<file path="src/rtl/reg_readout_serializer.sv">
// Captures a WIDTH-bit register word on LOAD and streams it LSB first over a valid/ready serial port.
// One cycle from LOAD to first valid bit; a one-cycle DONE pulse in FIN follows the last accepted bit.
module reg_readout_serializer #(
  parameter int WIDTH = 16
) (
  input  logic             CLK,
  input  logic             R,
  input  logic             LOAD,
  input  logic [WIDTH-1:0] D_PAR,
  input  logic             Q_READY,
  output logic             Q_SER,
  output logic             Q_VALID,
  output logic             LAST,
  output logic             BUSY,
  output logic             DONE
);

  localparam int CW = $clog2(WIDTH);
  localparam logic [CW-1:0] CNT_LAST = CW'(WIDTH - 1);

  typedef enum logic [1:0] {
    IDLE  = 2'd0,
    SHIFT = 2'd1,
    FIN   = 2'd2
  } state_e;

  state_e           state_q;
  logic [WIDTH-1:0] shreg_q;
  logic [WIDTH-1:0] shreg_d;
  logic [CW-1:0]    cnt_q;
  logic [CW-1:0]    cnt_d;
  logic             valid_q;
  logic             last_q;
  logic             busy_q;
  logic             done_q;
  logic             xfer;

  // A bit moves only when it is actually being presented and the sink takes it.
  assign xfer = valid_q & Q_READY;

  always_comb begin
    shreg_d = {1'b0, shreg_q[WIDTH-1:1]};
    cnt_d   = cnt_q + CW'(1);
  end

  always_ff @(posedge CLK) begin
    if (R) begin
      state_q <= IDLE;
      shreg_q <= '0;
      cnt_q   <= '0;
      valid_q <= 1'b0;
      last_q  <= 1'b0;
      busy_q  <= 1'b0;
      done_q  <= 1'b0;
    end else begin
      unique case (state_q)
        IDLE: begin
          if (LOAD) begin
            state_q <= SHIFT;
            shreg_q <= D_PAR;
            cnt_q   <= '0;
            valid_q <= 1'b1;
            last_q  <= 1'b0;
            busy_q  <= 1'b1;
          end
        end
        SHIFT: begin
          if (xfer) begin
            shreg_q <= shreg_d;
            if (cnt_q == CNT_LAST) begin
              state_q <= FIN;
              cnt_q   <= '0;
              valid_q <= 1'b0;
              last_q  <= 1'b0;
              done_q  <= 1'b1;
            end else begin
              cnt_q  <= cnt_d;
              last_q <= (cnt_d == CNT_LAST);
            end
          end
        end
        FIN: begin
          // LOAD is deliberately not looked at here; the next word starts from IDLE.
          state_q <= IDLE;
          busy_q  <= 1'b0;
          done_q  <= 1'b0;
        end
        default: begin
          state_q <= IDLE;
          shreg_q <= '0;
          cnt_q   <= '0;
          valid_q <= 1'b0;
          last_q  <= 1'b0;
          busy_q  <= 1'b0;
          done_q  <= 1'b0;
        end
      endcase
    end
  end

  assign Q_SER   = shreg_q[0] & valid_q;
  assign Q_VALID = valid_q;
  assign LAST    = last_q;
  assign BUSY    = busy_q;
  assign DONE    = done_q;

endmodule

</file>
<file path="config.mk">
export PLATFORM = ihp-sg13g2
export DESIGN_NAME = reg_readout_serializer
export DESIGN_NICKNAME = d
export VERILOG_FILES = /design/src/rtl/reg_readout_serializer.sv
export SDC_FILE = /design/constraint.sdc
export NUM_CORES = 1
export LEC_CHECK = 0
export BUFFER_PORTS_ARGS = -buffer_cell sg13g2_buf_2
export CAP_MARGIN = 20
export CORE_UTILIZATION = 35
export CTS_CLUSTER_DIAMETER = 120
export DETAILED_ROUTE_END_ITERATION = 10
export PLACE_DENSITY_LB_ADDON = 0.12
export SYNTH_ARGS = -nofsm -noshare
export SYNTH_HDL_FRONTEND = slang
export SYNTH_SLANG_ARGS = --single-unit
</file>
<file path="constraint.sdc">
create_clock -name CLK -period 2.39 [get_ports CLK]
set_input_delay 0.478 -clock CLK [delete_from_list [all_inputs] [get_ports CLK]]
set_output_delay 0.478 -clock CLK [all_outputs]
set_load 0.01 [all_outputs]
</file>
<file path="ihp-sg13g2_excerpts/config.mk">
# From ihp-sg13g2/config.mk (excerpt)
# A value set with ?= is a default, which the design's own settings replace.
export DONT_USE_CELLS += \
sg13g2_lgcp_1 \
sg13g2_sighold \
sg13g2_slgcp_1 \
sg13g2_dfrbp_2
export IO_PLACER_V ?= Metal2
export IO_PLACER_H ?= Metal3
export CORE_MARGIN ?= 17.5
export PLACE_DENSITY ?= 0.65
export MIN_ROUTING_LAYER    ?= Metal2
export MAX_ROUTING_LAYER    ?= Metal5
</file>
<file path="ihp-sg13g2_excerpts/tech.lef">
# From ihp-sg13g2/lef/sg13g2_tech.lef (excerpt)
LAYER Metal1
  TYPE ROUTING ;
  DIRECTION HORIZONTAL ;
  PITCH 0.42 ;
  WIDTH 0.16 ;
END Metal1
LAYER Metal2
  TYPE ROUTING ;
  DIRECTION VERTICAL ;
  PITCH 0.48 ;
  WIDTH 0.20 ;
END Metal2
LAYER Metal3
  TYPE ROUTING ;
  DIRECTION HORIZONTAL ;
  PITCH 0.42 ;
  WIDTH 0.20 ;
END Metal3
LAYER Metal4
  TYPE ROUTING ;
  DIRECTION VERTICAL ;
  PITCH 0.48 ;
  WIDTH 0.20 ;
END Metal4
LAYER Metal5
  TYPE ROUTING ;
  DIRECTION HORIZONTAL ;
  PITCH 0.42 ;
  WIDTH 0.20 ;
END Metal5
# From ihp-sg13g2/lef/sg13g2_stdcell.lef (excerpt)
SITE CoreSite
  CLASS CORE ;
  SIZE 0.48 BY 3.78 ;
END CoreSite
</file>
<file path="ihp-sg13g2_excerpts/setRC.tcl">
# From ihp-sg13g2/setRC.tcl (excerpt)
# Resistance in kohm and capacitance in pF, per um of wire. Final timing uses extracted values instead.
set_layer_rc -layer Metal2 -resistance 2.53519E-03 -capacitance 1.69121E-04
set_layer_rc -layer Metal3 -resistance 1.54329E-03 -capacitance 1.82832E-04
set_layer_rc -layer Metal4 -resistance 6.31424E-04 -capacitance 1.66454E-04
set_layer_rc -layer Metal5 -resistance 6.84051E-04 -capacitance 8.57431E-05
set_wire_rc -signal -resistance 2.07259E-03 -capacitance 1.73072E-04
set_wire_rc -clock -resistance 2.48603E-03 -capacitance 1.44812E-04
</file>
<file path="ihp-sg13g2_excerpts/cells.lib">
/* An excerpt, not the whole library; the values are those that the flow read. It holds, for a
   selection of cell families, the type with the most total area after synthesis of run 1. Some
   cells of the worst setup path after synthesis of run 1 are included. Some of that path's arcs
   have their delay table, in full. Further tables are examples, with their first few index points
   only. Other cells, attributes and tables are omitted. */
/* ihp-sg13g2/lib/sg13g2_stdcell_typ_1p20V_25C.lib */
library (sg13g2_stdcell_typ_1p20V_25C) {
  delay_model : table_lookup;
  capacitive_load_unit (1,pf);
  leakage_power_unit : "1pW";
  time_unit : "1ns";
  voltage_unit : "1V";
  nom_temperature : 25;
  nom_voltage : 1.2;
  operating_conditions (sg13g2_stdcell_typ_1p20V_25C) {
    process : 1;
    temperature : 25;
    voltage : 1.2;
  }
  power_lut_template (POWER_7x7ds1) {
    variable_1 : input_transition_time;
    variable_2 : total_output_net_capacitance;
  }
  lu_table_template (TIMING_DELAY_7x7ds1) {
    variable_1 : input_net_transition;
    variable_2 : total_output_net_capacitance;
  }
  power_lut_template (passive_POWER_7x1ds1) {
    variable_1 : input_transition_time;
  }
  cell (sg13g2_a21oi_1) {
    area : 9.072;
    pin (Y) {
      direction : "output";
      function : "!((A1*A2)+B1)";
      max_capacitance : 0.3;
      timing () {
        related_pin : "A2";
        timing_sense : negative_unate;
        timing_type : combinational;
        cell_rise (TIMING_DELAY_7x7ds1) {
          index_1 ("0.0186, 0.0966, 0.174, 0.3294, 0.6408, 1.263, 2.5074");
          index_2 ("0.001, 0.0234, 0.039, 0.0648, 0.108, 0.18, 0.3");
          values ( \
            "0.0549455, 0.186451, 0.276798, 0.42621, 0.675843, 1.09195, 1.7847", \
            "0.0831245, 0.219637, 0.310125, 0.459486, 0.709508, 1.12567, 1.81979", \
            "0.100136, 0.247476, 0.338835, 0.488364, 0.738427, 1.15533, 1.84734", \
            "0.12236, 0.296557, 0.393826, 0.546295, 0.796906, 1.21322, 1.90683", \
            "0.149599, 0.375366, 0.487611, 0.654506, 0.914106, 1.33362, 2.02739", \
            "0.180584, 0.486707, 0.627909, 0.826543, 1.11728, 1.56075, 2.26428", \
            "0.221985, 0.635455, 0.826465, 1.08257, 1.43728, 1.94731, 2.70578" \
          );
        }
      }
    }
    pin (A1) {
      direction : "input";
      capacitance : 0.00301392;
    }
    pin (A2) {
      direction : "input";
      capacitance : 0.00304949;
    }
    pin (B1) {
      direction : "input";
      capacitance : 0.00287829;
    }
  }
  cell (sg13g2_buf_8) {
    area : 23.5872;
    pin (X) {
      direction : "output";
      function : "A";
      max_capacitance : 2.4;
      timing () {
        related_pin : "A";
        timing_sense : positive_unate;
        timing_type : combinational;
        cell_rise (TIMING_DELAY_7x7ds1) {
          index_1 ("0.0186, 0.0966, 0.174, 0.3294, 0.6408, 1.263, 2.5074");
          index_2 ("0.001, 0.1872, 0.312, 0.5184, 0.864, 1.44, 2.4");
          values ( \
            "0.0558704, 0.128711, 0.172578, 0.244419, 0.365035, 0.565099, 0.898737", \
            "0.0936785, 0.167695, 0.211413, 0.283443, 0.403843, 0.604508, 0.938082", \
            "0.118276, 0.194256, 0.23788, 0.309986, 0.430223, 0.630608, 0.964049", \
            "0.153844, 0.234287, 0.277558, 0.348997, 0.468887, 0.668695, 1.00243", \
            "0.202884, 0.292883, 0.335451, 0.406911, 0.526009, 0.725633, 1.05896", \
            "0.269509, 0.377137, 0.419155, 0.489546, 0.608051, 0.806617, 1.13888", \
            "0.359444, 0.487487, 0.536873, 0.606497, 0.725066, 0.923544, 1.25452" \
          );
        }
      }
    }
    pin (A) {
      direction : "input";
      capacitance : 0.00856578;
    }
  }
  cell (sg13g2_dfrbpq_1) {
    area : 48.9888;
    cell_leakage_power : 510.516;
    pin (Q) {
      direction : "output";
      function : "IQ";
      max_capacitance : 0.3;
    }
    pin (CLK) {
      direction : "input";
      capacitance : 0.00276968;
      internal_power () {
        rise_power (passive_POWER_7x1ds1) {
          index_1 ("0.0186, 0.0966, 0.174");
          values ( \
            "0.0110468, 0.0106605, 0.0106869" \
          );
        }
      }
    }
    pin (D) {
      direction : "input";
      capacitance : 0.00141962;
    }
    pin (RESET_B) {
      direction : "input";
      capacitance : 0.00508666;
    }
    ff (IQ,IQN) {
      clear : "RESET_B'";
      clocked_on : "CLK";
      next_state : "D";
    }
  }
  cell (sg13g2_mux2_1) {
    area : 18.144;
    cell_leakage_power : 246.339;
    pin (X) {
      direction : "output";
      function : "(!S*A0)+(S*A1)";
      max_capacitance : 0.3;
      internal_power () {
        related_pin : "S";
        rise_power (POWER_7x7ds1) {
          index_1 ("0.0186, 0.0966, 0.174");
          index_2 ("0.001, 0.0234");
          values ( \
            "0.00907677, 0.00945737", \
            "0.00898543, 0.00934673", \
            "0.00895423, 0.00924473" \
          );
        }
      }
    }
    pin (A0) {
      direction : "input";
      capacitance : 0.00278055;
    }
    pin (A1) {
      direction : "input";
      capacitance : 0.00288461;
    }
    pin (S) {
      direction : "input";
      capacitance : 0.00505031;
    }
  }
  cell (sg13g2_nand2b_1) {
    area : 9.072;
    pin (Y) {
      direction : "output";
      function : "!(!A_N*B)";
      max_capacitance : 0.3;
      timing () {
        related_pin : "B";
        timing_sense : negative_unate;
        timing_type : combinational;
        cell_fall (TIMING_DELAY_7x7ds1) {
          index_1 ("0.0186, 0.0966, 0.174, 0.3294, 0.6408, 1.263, 2.5074");
          index_2 ("0.001, 0.0234, 0.039, 0.0648, 0.108, 0.18, 0.3");
          values ( \
            "0.0378554, 0.132506, 0.196462, 0.302053, 0.478916, 0.773413, 1.26427", \
            "0.0611691, 0.167966, 0.232847, 0.338875, 0.515902, 0.81089, 1.30158", \
            "0.0754259, 0.198831, 0.266945, 0.37446, 0.551809, 0.846785, 1.33795", \
            "0.0940075, 0.24977, 0.326231, 0.441276, 0.622631, 0.918241, 1.40941", \
            "0.118875, 0.329258, 0.423382, 0.556032, 0.754215, 1.0608, 1.55492", \
            "0.15409, 0.447406, 0.570418, 0.737968, 0.97323, 1.31611, 1.83709", \
            "0.205912, 0.609021, 0.783527, 1.00924, 1.31097, 1.72908, 2.32408" \
          );
        }
      }
    }
    pin (A_N) {
      direction : "input";
      capacitance : 0.00224218;
    }
    pin (B) {
      direction : "input";
      capacitance : 0.00302537;
    }
  }
  cell (sg13g2_nand3b_1) {
    area : 12.7008;
    cell_leakage_power : 134.524;
    pin (Y) {
      direction : "output";
      function : "!(!A_N*B*C)";
      max_capacitance : 0.3;
    }
    pin (A_N) {
      direction : "input";
      capacitance : 0.00222256;
    }
    pin (B) {
      direction : "input";
      capacitance : 0.00297309;
    }
    pin (C) {
      direction : "input";
      capacitance : 0.00298984;
    }
  }
}
</file>
Use of the excerpt's cells after synthesis of run 1
{"cell": "dfrbpq_1", "n": 26, "area_um2": 1273.7}
{"cell": "mux2_1", "n": 18, "area_um2": 326.6}
{"cell": "nand3b_1", "n": 17, "area_um2": 215.9}
{"cell": "a21oi_1", "n": 22, "area_um2": 199.6}
{"cell": "buf_8", "n": 3, "area_um2": 70.8}
{"cell": "nand2b_1", "n": 3, "area_um2": 27.2}
{"cell": "other types (18)", "n": 62, "area_um2": 518.8}
{"cell": "total", "n": 151, "area_um2": 2632.6}

Worst setup path after synthesis of run 1, arc by arc
No wires, ideal clock.
{"block": "synth_path_start", "path_type": "input port to flip-flop", "port_arrival_ns": 0.4780}
{"cell": "nand2b_1", "arc": "B -> Y", "edges": "rise -> fall", "input_slew_ns": 0.0000, "output_load_pF": 0.0088, "arc_delay_ns": 0.0640, "t_out_ns": 0.5420}
{"cell": "a22oi_1", "arc": "B1 -> Y", "edges": "fall -> rise", "input_slew_ns": 0.0652, "output_load_pF": 0.0039, "arc_delay_ns": 0.0926, "t_out_ns": 0.6346}
{"cell": "buf_4", "arc": "A -> X", "edges": "rise -> rise", "input_slew_ns": 0.0786, "output_load_pF": 0.0321, "arc_delay_ns": 0.1287, "t_out_ns": 0.7633}
{"cell": "buf_8", "arc": "A -> X", "edges": "rise -> rise", "input_slew_ns": 0.0506, "output_load_pF": 0.0308, "arc_delay_ns": 0.0831, "t_out_ns": 0.8464}
{"cell": "nand3b_1", "arc": "B -> Y", "edges": "rise -> fall", "input_slew_ns": 0.0301, "output_load_pF": 0.0030, "arc_delay_ns": 0.0722, "t_out_ns": 0.9186}
{"cell": "a21oi_1", "arc": "A2 -> Y", "edges": "fall -> rise", "input_slew_ns": 0.0539, "output_load_pF": 0.0014, "arc_delay_ns": 0.0701, "t_out_ns": 0.9887}
{"block": "synth_capture", "arrival_time_ns": 0.9887, "required_ns": 2.2637, "setup_slack_ns": 1.2750}

==> results of run 1 <==
[where the power goes]
part	total (mW)	switching (mW)	internal, mW
sequential	0.624	0.00876	0.615
combinational	0.0907	0.0462	0.0445
clock	0.175	0.0948	0.0800
total	0.889	0.150	0.739
[how the worst max path moves through the flow]
stage                            startpoint                        to  slack, ns
detailed placement                  Q_READY   shreg_q[3]$_SDFFE_PP0P_       0.79
finish              state_q[1]$_SDFFE_PP0P_   shreg_q[5]$_SDFFE_PP0P_       0.91
global route        state_q[1]$_SDFFE_PP0P_  shreg_q[10]$_SDFFE_PP0P_       0.71
global placement                       LOAD   shreg_q[5]$_SDFFE_PP0P_       0.83
CTS                 state_q[1]$_SDFFE_PP0P_   shreg_q[3]$_SDFFE_PP0P_       0.89
floorplan                              LOAD  shreg_q[10]$_SDFFE_PP0P_       1.28
[placed cells by master, fill, tap and decap left out, drive strengths merged, types with 2 or more instances in the layout]
cell type  synthesis  layout
nand4              3       3
a21oi             22      22
tiehi              1      26
buf               12      42
nand2b             3       3
mux2              18      18
a22oi              2       2
nor3               4       4
dfrbpq            26      26
nor2b              4       4
inv                3       5
nand2             19      19
nand3b            17      17
o21ai              3       3
nor2               9       9
[Yosys cell counts (all sizes together) (3+ instances only)]
master	instances	share of area (%)
o21ai	3	1.0
nand3b	17	8.2
dfrbpq	26	48
nor3	4	1.4
nand2	19	5.2
nand2b	3	1.0
inv	3	0.62
nor2	9	2.5
nor2b	4	1.5
mux2	18	12
nand4	3	1.2
buf	12	5.6
a21oi	22	7.6
[area by class of cell]
type | instances | area (um2) | share of cell area (%)
repair buffers | 37 | 312 | 10.2
clock inverters | 2 | 10.9 | 0.355
inverters | 3 | 16.3 | 0.533
clock buffers | 5 | 72.6 | 2.37
flip-flops and latches | 26 | 1270 | 41.6
tie cells | 26 | 189 | 6.16
multi-input cells | 109 | 1190 | 38.8
[critical path, cell delays in order, from the launching register on]
cell and delay [ns]:
sg13g2_dfrbpq_1 0.23, sg13g2_buf_1 0.16, sg13g2_nand2b_1 0.14, sg13g2_a22oi_1 0.26
sg13g2_buf_1 0.20, sg13g2_buf_1 0.17, sg13g2_nand3b_1 0.11, sg13g2_a21oi_1 0.09
[cell families (layout without fill, tap and decap cells)]
logic type,after synthesis,after routing,synth area share [%]
DFF,26,26,48.4
and+or+nand+nor,63,63,22.8
muxes,18,18,12.4
AOI/OAI and AO/OA,28,28,9.92
buffers and inverters,15,47,6.20
other,1,26,0.276
[routing by layer]
metal,vias up,track usage (%)
Metal4,0,0
Metal1,631,-
Metal3,7,7.68
Metal5,-,0
Metal2,501,10.4
[state kept, by name, summed over array words and instances (netlist names)]
signal   flops
DONE         1
shreg_q     16
Q_VALID      1
LAST         1
BUSY         1
state_q      2
cnt_q        4
==> results.md, run 1 <==
Worst hold path:
- Along the worst hold path, the cell count comes to 2.
- The worst hold-check path type is flip-flop to flip-flop.
- The worst hold path terminates at LAST$_SDFFE_PP0P_.
- In this run the most critical hold path is launched from LAST$_SDFFE_PP0P_.

Drt:
- The highest routing layer actually used is Metal4.
- The total routed wire length on the Metal2 layer is 2.31 mm.
- Dividing the detail-routed wire length by the instance count gives 21.4 um.
- The wire length on Metal4 is 69 um.
- The final layout contains routed wiring with a total length of 4.45 mm.
- The routed layout has 1139 vias.
- For this run, design rule violations remaining after detail routing come to 0.
- The count of nets left with antenna violations after detail routing is 0.
- The via count normalized by instance count is 5.48.
- Summed over all nets, wire length on Metal3 after detailed routing comes to 2.07 mm.
- In this run, the number of DRC markers left after iteration 0 of detailed routing was 51.
- For this run, the detailed router's first-pass iteration total came to 4.

Floorplanning:
- The die footprint is 14800 um2.
- The number of top-level pins is 25.
- The starting density of the core is 36.6%.
- The floorplan has 22 rows.
- The total number of tap cells is 0.
- The width of the die is 122 um.
- The area of the core is 7190 um2.
- The vertical extent of the die is 122 um.

Layout:
- After the flow finishes, the layout carries non-filler instances totaling 208.
- From synthesis to final layout, the design area changed by 16.3%.
- The filler cell count in the final layout is 460.
- The number of antenna diodes in the final layout is 0.
- The post-route netlist has 14.4% of its cells at a drive strength greater than 1.
- The core utilization of the finished layout is 42.6%.
- After the last flow step, the layout net total stands at 228.
- The final design instance area without fill is 3060 um2.

Worst setup path:
- In this run the critical register-to-register path is launched from state_q[1]$_SDFFE_PP0P_.
- The worst register-to-register path has a setup slack of 0.91 ns.
- The arrival time at the worst endpoint is 1.55 ns.
- The length in cells of the worst reg-to-reg path is 7.
- STA puts the critical path data required time at 2.46 ns.
- The reg-to-reg endpoint is shreg_q[5]$_SDFFE_PP0P_.
- The critical path is of the flip-flop to flip-flop type.
- The kind of capture point of the worst setup path is a flip-flop.
- The worst setup path is launched from a flip-flop.
- Of all nets on the critical path, the largest fanout is 8.

CTS:
- The number of buffers inserted by hold repair at cts is 0.
- The number of clock buffers inserted by TritonCTS is 5.
- The total clock sinks is 26.
- TritonCTS built the clock tree.
- CTS built an H-tree with a depth of 2.
- The cell sitting at the root of the clock tree is a sg13g2_buf_4.
- The clock passes through at most 2 buffers.
- In this run the post-CTS setup repair buffer count came out at 0.
- The clock reaches the later pin of the worst-skew pair after 0.20 ns.
- The clock transition at the registers of the reported paths is 0.05 ns.
- The number of gates resized after CTS was 0.

Placed design:
- OpenSTA, run right after detailed placement, puts the worst setup slack at 0.794 ns.
- The final weighted congestion in routability-driven placement is 0.467.
- The detailed-placement wirelength estimate is 3.52 mm.
- During placement, the flow inserted port buffers numbering 24.
- The area after detailed placement is 2980 um2.
- The cell total after placement is 201.

Global routing:
- The via count of the first global-routing pass is 1225.
- The global-route wire length before repair is 7.19 mm.
- Across every metal layer, demand over resource in global routing totals 4.44%.
- Global routing finished with a remaining overflow of 0.
- The initial antenna violation count came to 0.
- Entering global routing, the biggest net connects 9 pins.

STA:
- The total count of hold-check failures in the final report was 0.
- The worst path needs 1.48 ns of the cycle, external delays included.
- The peak clock frequency supported by timing is 674 MHz.
- The max-fanout violation count is 0.
- In this run the tightest slew margin relative to its limit is 88.8%.
- The slew at the pin closest to its max-slew limit is 0.281 ns.
- The worst path uses 62.1% of the clock period.
- The number of max-slew violations in the final report came to 0.
- The final setup violation count is 0.
- Across all setup checks in the final design, the least slack found is 0.906 ns.
- The worst clock skew is 0.00623 ns.
- Summed over all failing endpoints, the final setup total negative slack is 0 ns.
- The tightest hold margin is 0.296 ns.
- Setup repair after global routing left no endpoint under its margin.

Synthesis:
- The post-synth design cell area is 2630 um2.
- A synthesized cell averages 17.4 um2.
- The top flip-flop cell by instance count after synthesis is sg13g2_dfrbpq_1.
- The sequential area share after synthesis is 48.4%.
- The post-synthesis register bit count is 26.
- For this run, the number of Yosys warnings is 1.
- The gate count of the mapped netlist is 151.
- After synthesis, the netlist uses 24 different library cells.

Outcome:
- The flow ran to the end, and the final reports show no timing, DRC or antenna violations.

Power:
- The design draws 889 uW.
- The static leakage power is 265 nW.
- For this design the ratio of total power to cell area is 290 nW/um2.
- IR analysis of the VDD net gives a maximum drop of 2.14 mV.

Run:
- The count of max-cap constraint violations is 0.
Power figures use the tool's default switching activity.
==> run 2, diff against run 1 <==
==> constraint.sdc (replaced) <==
create_clock -name CLK -period 1.5 [get_ports CLK]
set_input_delay 0.3 -clock CLK [delete_from_list [all_inputs] [get_ports CLK]]
set_output_delay 0.3 -clock CLK [all_outputs]
set_load 0.01 [all_outputs]
==> run 2 against run 1 <==
Effect of this change: worst hold slack got worse by 0.012 ns; count of clock-buffer cells in the layout did not move; worst setup slack got worse by 0.59 ns; sequential power rose by 59%; critical path type unchanged; core utilization rose by 0.23 points; total power rose by 60%.
==> results.md, run 2 (same netlist as run 1, synthesis figures left out) <==
Outcome:
- Result of the run: finished clean (unchanged).

Worst setup path:
- The nature of the critical path startpoint is a flip-flop (unchanged).
- The required arrival time at the worst endpoint came to 1.58 ns (was 2.46 ns).
- The length in cells of the worst reg-to-reg path was 5 (was 7).
- The arrival time at the worst endpoint is 1.26 ns (was 1.55 ns).
- The startpoint of the lowest-slack register-to-register path is state_q[1]$_SDFFE_PP0P_ (unchanged).
- The worst-path maximum fanout is 7 (was 8).
- The classification of the worst setup path is flip-flop to flip-flop (unchanged).
- The kind of capture point of the worst setup path is a flip-flop (unchanged).
- The slack of the worst reg-to-reg path came to 0.32 ns (was 0.91 ns).
- The reg-to-reg endpoint is shreg_q[13]$_SDFFE_PP0P_ (was shreg_q[5]$_SDFFE_PP0P_).

Drt:
- The number of DRC violations after detailed-routing iteration 0 was 82 (was 51).
- The count of vias placed by the detailed router came to 1139 (unchanged).
- The detail-routed net length per standard cell is 22.1 um (was 21.4 um).
- The total DRC errors in the routed layout is 0 (unchanged).
- The via count normalized by instance count is 5.45 (was 5.48).
- The number of detailed-route iterations in the first pass is 4 (unchanged).
- The highest routing layer actually used is Metal4 (unchanged).
- The total routed wire length on the Metal2 layer is 2.48 mm (was 2.31 mm).
- The Metal3 wire length came to 2.12 mm (was 2.07 mm).
- The total wire length after detailed routing is 4.63 mm (was 4.45 mm).
- The wire length on Metal4 is 34 um (was 69 um).
- The count of nets left with antenna violations after detail routing is 0 (unchanged).

Floorplanning:
- The count of standard-cell rows came to 22 (unchanged).
- The area of the core came to 7190 um2 (unchanged).
- The number of top-level pins is 25 (unchanged).
- The total number of tap cells came to 0 (unchanged).
- The die footprint is 14800 um2 (unchanged).
- The width of the die is 122 um (unchanged).
- The starting density of the core is 36.6% (unchanged).
- The vertical extent of the die came to 122 um (unchanged).

STA:
- The final cycle utilization of the critical path is 78.6% (was 62.1%).
- The worst relative slew slack came to 87.4% (was 88.8%).
- The final setup violation count is 0 (unchanged).
- The max-fanout violation count came to 0 (unchanged).
- The final total negative setup slack came to 0 ns (unchanged).
- The post-route minimum period is 1.18 ns (was 1.48 ns).
- Setup repair after global routing missed its margin: no (unchanged).
- The peak clock frequency supported by timing is 848 MHz (was 674 MHz).
- The total count of hold-check failures in the final report is 0 (unchanged).
- The number of max-slew violations in the final report was 0 (unchanged).
- The slew at the pin closest to its max-slew limit is 0.316 ns (was 0.281 ns).
- The tightest hold margin is 0.284 ns (was 0.296 ns).
- The worst clock skew came to 0.00455 ns (was 0.00623 ns).

Global routing:
- The initial antenna violation count is 0 (unchanged).
- The overall overflow remaining after global route is 0 (unchanged).
- The via count of the first global-routing pass was 1253 (was 1225).
- The overall routing resource usage is 4.45% (was 4.44%).
- The largest net degree at the start of global routing is 9 (unchanged).
- The global-route wire length before repair is 7.26 mm (was 7.19 mm).

Layout:
- The number of flip-flops under the largest register name is 16 (unchanged).
- The register with the most flip-flops was shreg_q (unchanged).
- Most used cells in the layout excluding fill and tap cells: sg13g2_dfrbpq_1, sg13g2_tiehi, sg13g2_buf_2, sg13g2_a21oi_1, sg13g2_nand2_1 (unchanged).
- Largest registers: shreg_q x16, cnt_q x4, state_q x2 (unchanged).
- The count of nets after finishing is 229 (was 228).
- The area added between synthesis and finish came to 17.0% (was 16.3%).
- The fraction of final layout cells sized beyond drive strength 1 is 15.3% (was 14.4%).
- The total inserted antenna cells is 0 (unchanged).

CTS:
- The worst-skew pair later-pin latency is 0.20 ns (about the same).
- The CTS tree is built (unchanged).
- The CTS root buffer is sg13g2_buf_4 (unchanged).
- The number of buffers inserted by hold repair at cts is 0 (unchanged).
- The buffers inserted during post-CTS setup optimization came to 0 (unchanged).
- The total clock sinks is 26 (unchanged).
- The number of clock buffers inserted by TritonCTS is 5 (unchanged).
- The largest buffer count on any clock path was 2 (unchanged).
- The clock transition at the registers of the reported paths is 0.05 ns (about the same).
- The post-cts resize count is 0 (unchanged).
- The level count of the clock H-tree came to 2 (unchanged).

Worst hold path:
- The endpoint with the worst hold slack is shreg_q[12]$_SDFFE_PP0P_ (was LAST$_SDFFE_PP0P_).
- The worst hold-check path type is primary input to flip-flop (was flip-flop to flip-flop).
- The cell depth of the worst min-delay path was 2 (unchanged).
- The start point of the worst min-delay path was R (was LAST$_SDFFE_PP0P_).

Power:
- The static leakage power is 262 nW (was 265 nW).
- The peak supply drop was 4.67 mV (was 2.14 mV).
- The power density relative to cell area came to 463 nW/um2 (was 290 nW/um2).

Placed design:
- The number of buffers inserted by port buffering came to 24 (unchanged).
- The detailed-placement wirelength estimate is 3.58 mm (was 3.52 mm).
- The final weighted congestion in routability-driven placement is 0.468 (was 0.467).

Run:
- The count of max-cap constraint violations is 0 (unchanged).
==> run 2: cell type report <==
type	instances	area, um2
Clock buffer	5	72.6
Clock inverter	2	10.9
Fill cell	482	4110
Inverter	3	16.3
Multi-Input combinational cell	109	1190
Sequential cell	26	1270
Tie cell	26	189
Timing Repair Buffer	38	328
==> run 2: worst max-delay path by stage <==
stage | startpoint | endpoint | slack (ns) | cells after the start
global placement | Q_READY | shreg_q[13]$_SDFFE_PP0P_ | 0.23 | 6
global route | Q_VALID$_SDFFE_PP0P_ | shreg_q[13]$_SDFFE_PP0P_ | 0.18 | 5
detailed placement | Q_READY | shreg_q[13]$_SDFFE_PP0P_ | 0.20 | 6
finish | state_q[1]$_SDFFE_PP0P_ | shreg_q[13]$_SDFFE_PP0P_ | 0.32 | 5
floorplan | LOAD | shreg_q[10]$_SDFFE_PP0P_ | 0.56 | 6
CTS | state_q[1]$_SDFFE_PP0P_ | shreg_q[13]$_SDFFE_PP0P_ | 0.28 | 5
==> run 2: stage by stage <==
stage | instance area [um2] | setup slack [ns] | std cells | power, mW | utilization (%)
floorplan | 2810 | 0.563 | 176 | 1.12 | -
global placement | 3000 | 0.225 | 202 | 1.15 | 41.7
detailed placement | 3000 | 0.200 | 202 | 1.16 | 41.7
CTS | 3080 | 0.281 | 209 | 1.44 | 42.9
global route | 3080 | 0.179 | 209 | 1.48 | 42.9
finish | 3080 | 0.320 | 209 | 1.43 | 42.9
==> run 2: where the power goes <==
| group | internal (mW) | total, mW | switching [mW] |
|---|---|---|---|
| sequential | 0.980 | 0.995 | 0.0148 |
| combinational | 0.0737 | 0.149 | 0.0751 |
| clock | 0.127 | 0.282 | 0.154 |
==> run 2: worst max-delay path, stage by stage, from the launching register on <==
cell and delay [ns]:
sg13g2_dfrbpq_1 0.24, sg13g2_nand2b_1 0.15, sg13g2_a22oi_1 0.29, sg13g2_buf_4 0.20
sg13g2_nand3b_1 0.10, sg13g2_a21oi_1 0.09
==> run 2: per-layer routing <==
metal | GRT usage (%) | up-vias
Metal5 | 0 | -
Metal4 | 0.0643 | 0
Metal3 | 7.46 | 9
Metal2 | 10.6 | 497
Metal1 | - | 633
==> run 3, diff against run 2 <==
==> constraint.sdc (replaced) <==
create_clock -name CLK -period 1 [get_ports CLK]
set_input_delay 0.2 -clock CLK [delete_from_list [all_inputs] [get_ports CLK]]
set_output_delay 0.2 -clock CLK [all_outputs]
set_load 0.01 [all_outputs]
==> run 3 against run 2 <==
Effect of this change: combinational power is 72% higher; clock skew is 0.0011 ns higher; clock power grew 49%; final cell count rose by 7.2%; critical path depth grew 1; global-route usage is 0.22 points higher; sequential share of layout area fell by 1.9 points; critical path type unchanged; critical endpoint is now shreg_q[3]$_SDFFE_PP0P_; largest cell class unchanged.
==> results.md, run 3 (same netlist as run 1, synthesis figures left out) <==
Drt:
- The total wire length after detailed routing was 4.83 mm (was 4.63 mm).
- The detail-routed net length per standard cell was 21.6 um (was 22.1 um).
- The count of vias placed by the detailed router was 1202 (was 1139).
- The number of DRC violations after detailed-routing iteration 0 is 83 (was 82).
- The number of detailed-route iterations in the first pass is 4 (unchanged).
- The via count normalized by instance count is 5.37 (was 5.45).
- The count of nets left with antenna violations after detail routing came to 0 (unchanged).
- The total DRC errors in the routed layout is 0 (unchanged).

Worst setup path:
- The slack of the worst reg-to-reg path is 0.05 ns (was 0.32 ns).
- The critical path buffer and inverter count is 2 (was 1).
- Worst path cell trace: nor2b_2, a22oi_1, buf_2, buf_8, nand3b_1, a21oi_1 (was nand2b_1, a22oi_1, buf_4, nand3b_1, a21oi_1).
- The nature of the critical path startpoint is a flip-flop (unchanged).
- The worst-path maximum fanout is 7 (unchanged).
- The family with the most delay on the worst path is flip-flops (was compound AO/OA/AOI/OAI gates).
- The arrival time at the worst endpoint is 1.02 ns (was 1.26 ns).
- The required arrival time at the worst endpoint is 1.07 ns (was 1.58 ns).
- The kind of capture point of the worst setup path is a flip-flop (unchanged).
- The critical path's slowest cell was sg13g2_dfrbpq_2 (was sg13g2_a22oi_1).
- The highest cell delay on the worst timing path is 0.22 ns (was 0.29 ns).
- The classification of the worst setup path is flip-flop to flip-flop (unchanged).

STA:
- The post-route minimum period came to 0.951 ns (was 1.18 ns).
- The worst clock skew came to 0.00566 ns (was 0.00455 ns).
- The total count of hold-check failures in the final report is 0 (unchanged).
- The peak clock frequency supported by timing was 1050 MHz (was 848 MHz).
- The final cycle utilization of the critical path is 95.1% (was 78.6%).
- The tightest hold margin is 0.191 ns (was 0.284 ns).
- The slew at the pin closest to its max-slew limit is 0.183 ns (was 0.316 ns).
- The number of max-slew violations in the final report was 0 (unchanged).
- The final setup violation count is 0 (unchanged).
- Setup repair after global routing missed its margin: yes (was no).
- The worst relative slew slack came to 92.7% (was 87.4%).
- The max-fanout violation count is 0 (unchanged).

Layout:
- The fraction of final layout cells sized beyond drive strength 1 is 18.8% (was 15.3%).
- Most used cells in the layout excluding fill and tap cells: sg13g2_buf_2, sg13g2_tiehi, sg13g2_dfrbpq_1, sg13g2_a21oi_1, sg13g2_buf_1 (was sg13g2_dfrbpq_1, sg13g2_tiehi, sg13g2_buf_2, sg13g2_a21oi_1, sg13g2_nand2_1).
- The count of nets after finishing came to 244 (was 229).
- The register with the most flip-flops is shreg_q (unchanged).
- The filler cell count in the final layout is 460 (was 482).
- The number of flip-flops under the largest register name was 16 (unchanged).
- The final non-filler cell total was 224 (was 209).
- The total inserted antenna cells is 0 (unchanged).
- The area added between synthesis and finish was 23.1% (was 17.0%).
- Largest registers: shreg_q x16, cnt_q x4, state_q x2 (unchanged).
- The most frequent standard cell in the layout excluding fill and tap cells is sg13g2_buf_2.

Floorplanning:
- The starting density of the core was 36.6% (unchanged).
- The width of the die is 122 um (unchanged).
- The count of standard-cell rows is 22 (unchanged).
- The die footprint is 14800 um2 (unchanged).
- The area of the core is 7190 um2 (unchanged).
- The number of top-level pins came to 25 (unchanged).
- The vertical extent of the die is 122 um (unchanged).
- The total number of tap cells was 0 (unchanged).

CTS:
- The CTS root buffer is sg13g2_buf_4 (unchanged).
- The CTS tree is built (unchanged).
- The worst-skew pair later-pin latency is 0.20 ns (about the same).
- The level count of the clock H-tree was 2 (unchanged).
- The number of clock buffers inserted by TritonCTS was 5 (unchanged).
- The total clock sinks is 26 (unchanged).
- The largest buffer count on any clock path is 2 (unchanged).
- The clock transition at the registers of the reported paths was 0.05 ns (about the same).

Global routing:
- The Metal3 track demand over resource in global routing is 7.78% (was 7.46%).
- The overall routing resource usage is 4.67% (was 4.45%).
- The initial antenna violation count is 0 (unchanged).
- The global-route Metal4 utilization is 0% (was 0.0643%).
- The global-route wire length before repair was 7.53 mm (was 7.26 mm).
- The overall overflow remaining after global route came to 0 (unchanged).
- The largest net degree at the start of global routing is 9 (unchanged).
- The fraction of Metal2 tracks used by global routing is 11.3% (was 10.6%).
- The most utilized layer in the global route result is Metal2 (unchanged).
- The via count of the first global-routing pass is 1243 (was 1253).

Power:
- The peak supply drop is 4.71 mV (was 4.67 mV).
- The power density relative to cell area is 670 nW/um2 (was 463 nW/um2).
- The static leakage power is 257 nW (was 262 nW).

Placed design:
- The cell total after placement is 216 (was 202).
- The detailed-placement wirelength estimate is 3.83 mm (was 3.58 mm).
- The number of buffers inserted by port buffering came to 24 (unchanged).
- The final weighted congestion in routability-driven placement came to 0.468 (about the same).

Run:
- The count of max-cap constraint violations is 0 (unchanged).

Outcome:
- Result of the run: finished clean (unchanged).

Worst hold path:
- The worst hold-check path type is primary input to flip-flop (unchanged).
==> run 3: cell count changes in the layout (fill, tap and decap cells not counted) <==
cell             change
sg13g2_buf_1         +9
sg13g2_buf_2         +3
sg13g2_buf_4         +1
sg13g2_buf_8         +2
sg13g2_dfrbpq_1      -3
sg13g2_dfrbpq_2      +3
sg13g2_mux2_1        -1
sg13g2_mux2_2        +1
==> run 3: final cells by class <==
type	count	area (um2)	area share [%]
sequential	26	1280	39.5
tie	26	189	5.82
clock buffer	5	72.6	2.24
timing repair buffer	53	483	14.9
clock inverter	2	10.9	0.336
multi-input combinational	109	1190	36.7
inverter	3	16.3	0.504
==> run 3: power breakdown <==
| part | switching [mW] | internal (mW) |
|---|---|---|
| logic | 0.121 | 0.136 |
| registers | 0.0215 | 1.47 |
| clock network | 0.229 | 0.191 |
| total | 0.372 | 1.80 |
==> run 3: final timing paths <==
kind                           startpoint                      end  cells past startpoint
setup reg to reg  state_q[0]$_SDFFE_PP0P_  shreg_q[3]$_SDFFE_PP0P_                      6
hold reg to reg         DONE$_SDFFE_PP0P_        DONE$_SDFFE_PP0P_                      2
hold / removal                          R  state_q[0]$_SDFFE_PP0P_                      2
setup / recovery  state_q[0]$_SDFFE_PP0P_  shreg_q[3]$_SDFFE_PP0P_                      6
==> run 3: through the flow <==
stage / power (mW) / util, % / setup slack (ns) / TNS, ns / cell area [um2]
final: 2.17 / 45.1 / 0.0493 / 0 / 3240
after global placement: 1.75 / 43.5 / -0.00622 / -0.0121 / 3130
after floorplan: 1.68 / - / 0.107 / 0 / 2810
after detailed placement: 1.76 / 43.5 / -0.0136 / -0.0578 / 3130
after global routing: 2.27 / 45.1 / -0.0138 / -0.0146 / 3240
after CTS: 2.18 / 44.8 / 0.00112 / 0 / 3220
==> run 3: repair_timing <==
item | CTS | global route
setup buffers | 0 | 2
resized for setup | 3 | 5
endpoints found under the setup margin | 9 | 18
hold buffers | 0 | 0
pin swaps | 0 | 4
==> run 3: metal layers <==
layer   part of all wire, %  vias to the layer above  wire, um
Metal1                    -                      670         -
Metal2                   53                      526      2580
Metal3                   46                        6      2220
Metal4                 0.70                        0        34
Metal5                    0                        -         0
